==> src/rtl/bbox_pkg.sv <==
// Shared types and constants for the bounding-box datapath (sipo, boundingbox, piso).
// BBOX_PISO_PARITY_EN appends an even-parity bit to every transmitted frame.
package bbox_pkg;

  localparam int COORD_W = 16;
  localparam int FRAC_W  = 6;
  localparam int BBOX_W  = 4 * COORD_W;

  typedef struct packed {
    logic [COORD_W-1:0] ymax;
    logic [COORD_W-1:0] ymin;
    logic [COORD_W-1:0] xmax;
    logic [COORD_W-1:0] xmin;
  } bbox_t;

  typedef enum logic {IDLE, SHIFT} piso_state_e;

  // Serial frame length for a given payload width, including the optional parity bit.
  function automatic int frame_len(input int width);
`ifdef BBOX_PISO_PARITY_EN
    return width + 1;
`else
    return width;
`endif
  endfunction

endpackage

==> src/rtl/bbox_piso_tx_if.sv <==
// Handshake and serial-link bundle between boundingbox, the PISO transmitter and the host.
interface bbox_piso_tx_if #(
  parameter int WIDTH = 64
);
  logic             en;
  logic             in_valid;
  logic             in_ready;
  logic [WIDTH-1:0] in_data;
  logic             out;
  logic             out_valid;
  logic             out_first;
  logic             out_last;

  modport master (
    output en, in_valid, in_data,
    input  in_ready, out, out_valid, out_first, out_last
  );

  modport slave (
    input  en, in_valid, in_data,
    output in_ready, out, out_valid, out_first, out_last
  );
endinterface

==> src/rtl/bbox_piso_tx_buf.sv <==
// One-entry holding register with a valid/ready handshake, independent of the shift enable.
module piso_buf #(
  parameter int WIDTH = 64
) (
  input  logic             clk,
  input  logic             rst,
  input  logic             in_valid,
  input  logic [WIDTH-1:0] in_data,
  input  logic             take,
  output logic             in_ready,
  output logic [WIDTH-1:0] data,
  output logic             full
);

  logic accept;

  assign accept   = in_valid && !full;
  assign in_ready = !full;

  // A drain and a refill in the same cycle leave the buffer full with the new word.
  always_ff @(posedge clk or posedge rst) begin
    if (rst) begin
      full <= 1'b0;
      data <= '0;
    end else begin
      if (take) begin
        full <= 1'b0;
      end
      if (accept) begin
        full <= 1'b1;
        data <= in_data;
      end
    end
  end

endmodule

==> src/rtl/bbox_piso_tx.sv <==
// LSB-first parallel-in serial-out transmitter for packed bounding-box results.
// Define BBOX_PISO_PARITY_EN to append an even-parity bit after the payload.
module bbox_piso_tx
  import bbox_pkg::*;
#(
  parameter int WIDTH = BBOX_W,
  parameter int CNT_W = $clog2(WIDTH + 1)
) (
  input  logic                clk,
  input  logic                rst,
  bbox_piso_tx_if.slave       bus
);

  localparam int FRAME_LEN = frame_len(WIDTH);

  piso_state_e          state;
  logic [FRAME_LEN-1:0] shreg;
  logic [CNT_W-1:0]     cnt;
  logic [WIDTH-1:0]     buf_data;
  logic                 full;
  logic                 take;
  logic                 frame_done;
  logic [FRAME_LEN-1:0] next_frame;

  piso_buf #(.WIDTH(WIDTH)) u_buf (
    .clk      (clk),
    .rst      (rst),
    .in_valid (bus.in_valid),
    .in_data  (bus.in_data),
    .take     (take),
    .in_ready (bus.in_ready),
    .data     (buf_data),
    .full     (full)
  );

`ifdef BBOX_PISO_PARITY_EN
  assign next_frame = {^buf_data, buf_data};
`else
  assign next_frame = buf_data;
`endif

  // cnt counts bits already emitted, so a frame is finished once it equals FRAME_LEN.
  assign frame_done = (state == IDLE) || (cnt == CNT_W'(FRAME_LEN));
  assign take       = bus.en && full && frame_done;

  // Loading emits bit 0 in the same cycle, giving one-cycle latency and gap-free frames.
  always_ff @(posedge clk or posedge rst) begin
    if (rst) begin
      state         <= IDLE;
      shreg         <= '0;
      cnt           <= '0;
      bus.out       <= 1'b0;
      bus.out_valid <= 1'b0;
      bus.out_first <= 1'b0;
      bus.out_last  <= 1'b0;
    end else if (!bus.en) begin
      bus.out       <= 1'b0;
      bus.out_valid <= 1'b0;
      bus.out_first <= 1'b0;
      bus.out_last  <= 1'b0;
    end else if (take) begin
      state         <= SHIFT;
      shreg         <= next_frame >> 1;
      cnt           <= CNT_W'(1);
      bus.out       <= next_frame[0];
      bus.out_valid <= 1'b1;
      bus.out_first <= 1'b1;
      bus.out_last  <= (FRAME_LEN == 1);
    end else if ((state == SHIFT) && !frame_done) begin
      shreg         <= shreg >> 1;
      cnt           <= cnt + CNT_W'(1);
      bus.out       <= shreg[0];
      bus.out_valid <= 1'b1;
      bus.out_first <= 1'b0;
      bus.out_last  <= (cnt == CNT_W'(FRAME_LEN - 1));
    end else begin
      state         <= IDLE;
      cnt           <= '0;
      bus.out       <= 1'b0;
      bus.out_valid <= 1'b0;
      bus.out_first <= 1'b0;
      bus.out_last  <= 1'b0;
    end
  end

endmodule

==> src/flat_wrapper.sv <==
// flat-port wrapper written by rule: the top's interface ports become plain ports
module bbox_piso_tx_flat import bbox_pkg::*;
#(
  parameter int WIDTH = BBOX_W,
  parameter int CNT_W = $clog2(WIDTH + 1)
)
  (clk, rst, bus_en, bus_in_valid, bus_in_data, bus_in_ready, bus_out, bus_out_valid, bus_out_first, bus_out_last);
  bbox_piso_tx_if #(.WIDTH(WIDTH)) bus_i ();
  input  logic clk;
  input  logic rst;
  input wire logic [$bits(bus_i.en)-1:0] bus_en;
  input wire logic [$bits(bus_i.in_valid)-1:0] bus_in_valid;
  input wire logic [$bits(bus_i.in_data)-1:0] bus_in_data;
  output wire logic [$bits(bus_i.in_ready)-1:0] bus_in_ready;
  output wire logic [$bits(bus_i.out)-1:0] bus_out;
  output wire logic [$bits(bus_i.out_valid)-1:0] bus_out_valid;
  output wire logic [$bits(bus_i.out_first)-1:0] bus_out_first;
  output wire logic [$bits(bus_i.out_last)-1:0] bus_out_last;
  assign bus_i.en = bus_en;
  assign bus_i.in_valid = bus_in_valid;
  assign bus_i.in_data = bus_in_data;
  assign bus_in_ready = bus_i.in_ready;
  assign bus_out = bus_i.out;
  assign bus_out_valid = bus_i.out_valid;
  assign bus_out_first = bus_i.out_first;
  assign bus_out_last = bus_i.out_last;
  bbox_piso_tx #(.WIDTH(WIDTH), .CNT_W(CNT_W)) u_core (.clk(clk), .rst(rst), .bus(bus_i));
endmodule
==> config.mk <==
export PLATFORM = asap7
export DESIGN_NAME = bbox_piso_tx_flat
export DESIGN_NICKNAME = d
export VERILOG_FILES = /design/src/rtl/bbox_pkg.sv /design/src/rtl/bbox_piso_tx_if.sv /design/src/rtl/bbox_piso_tx_buf.sv /design/src/rtl/bbox_piso_tx.sv /design/src/flat_wrapper.sv
export SDC_FILE = /design/constraint.sdc
export NUM_CORES = 1
export LEC_CHECK = 0
export ABC_AREA = 0
export BUFFER_PORTS_ARGS = -buffer_cell BUFx2_ASAP7_75t_R
export CAP_MARGIN = 0
export CORE_UTILIZATION = 58
export CORNER = WC
export CTS_CLUSTER_DIAMETER = 30
export DETAILED_ROUTE_END_ITERATION = 7
export PLACE_DENSITY = 0.89
export SLEW_MARGIN = 5
export SYNTH_ARGS = -nofsm -noshare
export SYNTH_HDL_FRONTEND = slang
export SYNTH_HIERARCHICAL = 1
export SYNTH_MINIMUM_KEEP_SIZE = 0
export SYNTH_SLANG_ARGS = --single-unit
==> constraint.sdc <==
# times in ps, capacitances in fF
create_clock -name clk -period 480 [get_ports clk]
set_input_delay 96 -clock clk [delete_from_list [all_inputs] [get_ports clk]]
set_output_delay 96 -clock clk [all_outputs]
set_load 5 [all_outputs]
==> metrics, run 1 <==
hold buffer count at CTS=0; core outline area=162 um^2; starting density of the core=58.6%; buffer depth of the longest clock path=2; relative max-transition margin=39.1%; synthesized-area fraction occupied by xor and xnor cells=0%; wire length on M4=173 um; final setup skew=9.75 ps; final core utilization=68.5%; simple-gate area share of the yosys netlist=10.6%; vias per cell=6.73; final-report max-slew violation count=0; WL per Instance=1.86 um; total negative setup slack=0 ps; clock sink count=140; global-route wire length before repair=2660 um; post-route total power=1130 uW; Critical Setup Path Class=reg -> reg; final layout net count=845; 1st-iter DRT viols=204; maximum vdd ir drop=2.79 mV; Setup crit start kind=register; number of buffers added on ports=72; power density over the cells=10200 nW/um^2; critical-path maximum fanout=63; fraction of final layout cells sized beyond drive strength 1=38.0%; Routed Wire Length=1640 um; maximum number of pins on one net before global-route repair=64; status=completed; cell area after synthesis=94.8 um^2; Avg Synthesized Cell Area=0.169 um^2; proportion of synthesized flip-flops having asynchronous set or reset=100%; delay of the slowest critical-path stage=110 ps; number of synthesis warnings=34; weighted congestion reported at the end of routability-driven placement=0.562; Seq cells post-synth=140; required time at the worst-slack endpoint=569 ps; share of the clock period used by the worst path after layout=96.7%; placed cell count=842; count of H-tree levels built during CTS=4; height of the die=14.8 um; hold violation count in the final report=0; number of failing setup endpoints in the final timing report=0; Diodes inserted=0; Clock Pin Slew Worst Setup and Hold Paths=22 ps; main flop type after synthesis=DFFASRHQNx1_ASAP7_75t_R; Top-Level Pins=73; Worst Tran Pin Value=195 ps; Cell variety after synth=34; vias in the first global route=5658; worst hold path class=in -> reg; type of destination of the critical path=register; detailed-routed wire length on M3=868 um; HPWL Detailed=1120 um; total grt overflow=0; Routed Antenna Nets=0; data arrival time of the critical path=553 ps; area enclosed by the die boundary=218 um^2; Placement Rows=47; Highest Clock Rate=2.15 GHz; area added between synthesis and finish=16.8%; All-Layer GR Usage=9.53%; TritonCTS Buffers=17; ordered cell list for the critical path=AND4x2 > AND4x1 > OR3x1 > BUFx6f > OA222x2; number of design rule violations left after detail routing=0; slowest cell on the critical path=DFFASRHQNx1_ASAP7_75t_R; compound-gate portion of the synthesized area=20.7%; total leakage power=1.03 uW; Cell Count, Final, Fillers Out=884; share of the yosys chip area belonging to registers=56.0%; wire length on M2=532 um; buffer type at the clock tree root=BUFx4_ASAP7_75t_R; post-CTS repair timing setup buffer count=0; min-delay src=bus_in_data[2]; number of cells upsized or downsized after cts=0; main combinational cell family by area after synthesis=compound AO/OA/AOI/OAI gates; synthesized-area fraction occupied by adder cells=0%; Die Span X=14.8 um; total number of vias=5946; DRT Pass-1 Iters=4; worst r2r src=u_core/cnt[2]; RSZ-0062 raised after global routing=false; number of maximum-capacitance violations=0; Hold Worst Slack=5.14 ps; time the worst path needs with I/O delays and setup=464 ps; clock tree from TritonCTS=built; clock insertion delay at the later pin of the skew report=125 ps; count of mapped cells out of synthesis=560; worst setup path startpoint=u_core/cnt[2]
## layer usage
layer | vias up | share of wire (%) | GRT usage [%]
M7 | - | 0 | 0
M6 | 0 | 0 | 0
M5 | 0 | 4.2 | 3.29
M4 | 73 | 11 | 2.62
M3 | 484 | 53 | 19.6
M2 | 3225 | 32 | 21.4
M1 | 2164 | - | -
## area by class of cell
type,instances,area (um^2)
inverter,144,6.37
tap,94,2.74
timing repair buffer,99,7.71
clock inverter,9,0.685
sequential,140,53.1
clock buffer,23,4.40
fill,675,51.0
tie,140,6.12
multi-input combinational,235,29.6
## power by group
| group | internal (uW) | leakage (uW) | switching (uW) | total [uW] |
|---|---|---|---|---|
| Sequential | 448 | 0.398 | 72.1 | 520 |
| Clock | 154 | 0.100 | 103 | 257 |
| Combinational | 192 | 0.528 | 159 | 352 |
## worst max-delay path, delay by kind of cell (launching register included)
family / cells / cell delay, ps
and+or+nand+nor: 3 / 158
DFF: 1 / 110
AOI/OAI and AO/OA: 1 / 81
buffers and inverters: 1 / 55
## cell usage in the layout, fill, tap and decap left out, types with 3 or more instances in the layout
cell                       n
OA21x2_ASAP7_75t_R        66
OA222x2_ASAP7_75t_R       62
OAI22x1_ASAP7_75t_R        3
NAND2x1_ASAP7_75t_R       36
BUFx10_ASAP7_75t_R        19
BUFx6f_ASAP7_75t_R         4
TIEHIx1_ASAP7_75t_R      140
OR3x1_ASAP7_75t_R          5
AO21x1_ASAP7_75t_R         4
BUFx2_ASAP7_75t_R         90
NAND2x2_ASAP7_75t_R       31
AND3x1_ASAP7_75t_R         4
BUFx5_ASAP7_75t_R          4
DFFASRHQNx1_ASAP7_75t_R  140
NOR2x1_ASAP7_75t_R         4
INVx3_ASAP7_75t_R          9
INVx1_ASAP7_75t_R        141
OAI21x1_ASAP7_75t_R        4
## per-stage QoR
step | setup slack (ps) | instance area (um^2)
5_1_grt | 8.77 | 111
3_3_place_gp | 50.1 | 105
3_5_place_dp | 40.9 | 105
6_report | 15.8 | 111
4_1_cts | 33.6 | 110
2_1_floorplan | 4.99 | 101
## path summary, 6_finish.rpt
kind,endpoint,slack (ps),depth (start not counted)
min reg2reg,u_core/shreg[62],84,1
max,u_core/shreg[42],16,5
min in group asynchronous,u_core/shreg[21],17,2
min,u_core/u_buf/data[2],5,2
max in group asynchronous,u_core/cnt[4],311,3
max reg2reg,u_core/shreg[42],16,5
## cells by family (layout without fill, tap and decap cells)
group	count (synthesis)	in the layout
simple gates	91	91
flops	140	140
other cells	2	140
buf+inv	183	275
compound gates	144	144
## synthesized netlist by cell type, types with 2 or more instances
cell / n / share of area, %
INVx1_ASAP7_75t_R: 143 / 6.6
DFFASRHQNx1_ASAP7_75t_R: 140 / 56
OA21x2_ASAP7_75t_R: 66 / 7.1
OA222x2_ASAP7_75t_R: 62 / 11
NAND2x1_ASAP7_75t_R: 36 / 3.3
NAND2x2_ASAP7_75t_R: 31 / 4.8
BUFx2_ASAP7_75t_R: 13 / 1.0
BUFx12f_ASAP7_75t_R: 12 / 3.3
BUFx3_ASAP7_75t_R: 7 / 0.65
OR3x1_ASAP7_75t_R: 5 / 0.46
AND3x1_ASAP7_75t_R: 4 / 0.37
AO21x1_ASAP7_75t_R: 4 / 0.37
NOR2x1_ASAP7_75t_R: 4 / 0.37
OAI21x1_ASAP7_75t_R: 4 / 0.49
BUFx4f_ASAP7_75t_R: 3 / 0.37
OAI22x1_ASAP7_75t_R: 3 / 0.46
AND2x2_ASAP7_75t_R: 2 / 0.18
AND4x2_ASAP7_75t_R: 2 / 0.25
AND5x1_ASAP7_75t_R: 2 / 0.25
BUFx6f_ASAP7_75t_R: 2 / 0.31
TIEHIx1_ASAP7_75t_R: 2 / 0.092
## sequential cells by signal, summed over array words and instances, names as in the netlist
name	count
u_core/bus.out_valid	1
u_core/state	1
u_core/bus.out	1
u_core/u_buf/full	1
u_core/bus.out_last	1
u_core/shreg	63
u_core/u_buf/data	64
u_core/bus.out_first	1
u_core/cnt	7
Power figures use the tool's default switching activity.
==> run 2: changes to the inputs <==
--- a/config.mk
+++ b/config.mk
@@ -8,6 +8,7 @@
 export ABC_AREA = 0
 export BUFFER_PORTS_ARGS = -buffer_cell BUFx2_ASAP7_75t_R
 export CAP_MARGIN = 0
+export CORE_ASPECT_RATIO = 1.2
 export CORE_UTILIZATION = 58
 export CORNER = WC
 export CTS_CLUSTER_DIAMETER = 30
==> run 2 against run 1 <==
  * Clock power about the same
  * Sequential power about the same
  * Final area grew 3.4%
  * Clock skew fell by 1.6 ps
  * Via count rose by 5.7%
  * Critical path depth did not move
  * Worst setup slack better by 9.8 ps
  * Routed wire length up 7.3%
  * Register-to-register slack better by 9.8 ps
  * Die area up 0.11%
==> metrics, run 2 (synthesized netlist as in run 1, its figures left out) <==
count of H-tree levels built during CTS=4 (unchanged); worst r2r src=u_core/cnt[2]; time the worst path needs with I/O delays and setup=454 ps (-9.77 ps); buffer depth of the longest clock path=2 (unchanged); vias in the first global route=5792 (+2.4%); cell class contributing the biggest share of worst-path delay=simple AND/OR/NAND/NOR gates; Setup crit start kind=register; Worst Tran Pin Value=181 ps (-13.7 ps); slowest cell on the critical path=DFFASRHQNx1_ASAP7_75t_R; 1st-iter DRT viols=183 (-10%); All-Layer GR Usage=9.96% (+0.44 points); number of design rule violations left after detail routing=0 (unchanged); total grt overflow=0 (unchanged); starting density of the core=59.3% (+0.68 points); global-route wire length before repair=2800 um (+5.2%); area added between synthesis and finish=20.8%; Highest Clock Rate=2.20 GHz (+2.1%); path length in cells of the critical path=5 (unchanged); maximum number of pins on one net before global-route repair=49 (-23%); final-report max-slew violation count=0 (unchanged); number of maximum-capacitance violations=0 (unchanged); largest registers=u_core/u_buf/data x64, u_core/shreg x63, u_core/cnt x7; total leakage power=1.08 uW (+4.9%); WL per Instance=1.88 um (+1.3%); Diodes inserted=0 (unchanged); fraction of final layout cells sized beyond drive strength 1=41.2% (+3.3 points); Critical Setup Path Class=reg -> reg; critical-path maximum fanout=48 (-24%); number of buffers and inverters on the critical path=1 (unchanged); weighted congestion reported at the end of routability-driven placement=0.557 (-1.0%); number of failing setup endpoints in the final timing report=0 (unchanged); register containing the most flip-flops in the final layout=u_core/u_buf/data; share of the clock period used by the worst path after layout=94.7% (-2.0 points); Die Span X=13.7 um (-7.5%); required time at the worst-slack endpoint=570 ps (+2 ps); number of cells upsized or downsized after cts=0 (unchanged); delay of the slowest critical-path stage=110 ps (about the same); clock tree from TritonCTS=built; HPWL Detailed=1190 um (+6.0%); most common cell after layout, fill and taps aside=INVx1_ASAP7_75t_R; clock sink count=140 (unchanged); final layout net count=889 (+5.2%); final setup skew=8.19 ps (-1.56 ps); Clock Pin Slew Worst Setup and Hold Paths=24 ps (+2 ps); TritonCTS Buffers=17 (unchanged); RSZ-0062 raised after global routing=false; commonest cells after routing, fill and taps aside=INVx1_ASAP7_75t_R (141), DFFASRHQNx1_ASAP7_75t_R (140), TIEHIx1_ASAP7_75t_R (140); ordered cell list for the critical path=AND4x2 > AND4x1 > OR3x1 > BUFx5 > OA222x2; Placement Rows=51 (+8.5%); height of the die=16.0 um (+8.3%); hold violation count in the final report=0 (unchanged); DRT Pass-1 Iters=4 (unchanged); area enclosed by the die boundary=219 um^2 (+0.11%); wire length on M2=522 um (-1.9%); vias per cell=6.71 (-0.17%); status=completed; Top-Level Pins=73 (unchanged); wire length on M4=198 um (+14%); number of flip-flops under the largest register name=64 (unchanged); detailed-routed wire length on M3=975 um (+12%); maximum vdd ir drop=3.12 mV (+12%); total negative setup slack=0 ps (unchanged); power density over the cells=9970 nW/um^2 (-2.2%); R2R cell count=5 (unchanged); number of buffers added on ports=72 (unchanged); Routed Antenna Nets=0 (unchanged); total number of vias=6285 (+5.7%); worst hold path class=in -> async; buffer type at the clock tree root=BUFx4_ASAP7_75t_R; capture point of the worst reg-to-reg path=u_core/shreg[26]; core outline area=160 um^2 (-1.1%); type of destination of the critical path=register; Hold Worst Slack=7.78 ps (+2.65 ps); flop-to-flop setup slack=26 ps (+10 ps); Routed Wire Length=1760 um (+7.3%); relative max-transition margin=43.4% (+4.3 points); data arrival time of the critical path=544 ps (-8 ps); clock insertion delay at the later pin of the skew report=125 ps (about the same)
## run 2: cell count changes in the layout (fill, tap and decap cells not counted), sizes merged
| cell | previous run | this run |
|---|---|---|
| CKINVDC | 0 | 1 |
| BUF | 122 | 162 |
| INV | 153 | 156 |
## run 2: cell type report
type                            instances  area, um^2
Sequential cell                       140        53.1
Fill cell                             612        45.4
Multi-Input combinational cell        235        29.6
Timing Repair Buffer                  143        11.1
Inverter                              144        6.37
Tie cell                              140        6.12
Clock buffer                           19        3.75
Tap cell                              102        2.97
Clock inverter                         13        1.53
## run 2: worst max-delay path by stage
stage                      start          endpoint  slack, ps
2_1_floorplan  u_core/u_buf/full   u_core/shreg[0]          5
6_report           u_core/cnt[2]  u_core/shreg[26]         26
3_3_place_gp   u_core/u_buf/full  u_core/shreg[41]         56
4_1_cts            u_core/cnt[2]  u_core/shreg[22]         36
5_1_grt        u_core/u_buf/full  u_core/shreg[28]         18
3_5_place_dp   u_core/u_buf/full  u_core/shreg[26]         48
## run 2: power breakdown
group	total, uW	internal [uW]	switching [uW]	leakage [uW]
Combinational	361	198	163	0.578
Clock	258	140	118	0.0998
Sequential	522	447	74.5	0.398
## run 2: through the flow
stage,worst slack (ps),util (%),power (uW),instance area (um^2),cells
global placement,56.0,66.0,862,106,853
finish,25.6,71.6,1140,115,936
CTS,36.1,69.3,1130,111,885
floorplan,4.99,-,845,101,698
global route,17.8,71.6,1170,115,936
detailed placement,47.7,66.0,875,106,853
## run 2: layer usage
metal,part of all wire [%],GRT usage (%)
M6,0,0
M5,3.7,3.46
M2,30,21.5
M7,0,0
M3,55,21.0
M4,11,2.94
## run 2: what timing repair did
action	4_1_cts	5_1_grt
endpoints found under the hold margin	0	51
endpoints found under the setup margin	0	0
hold buffers	0	51
setup buffers	0	0
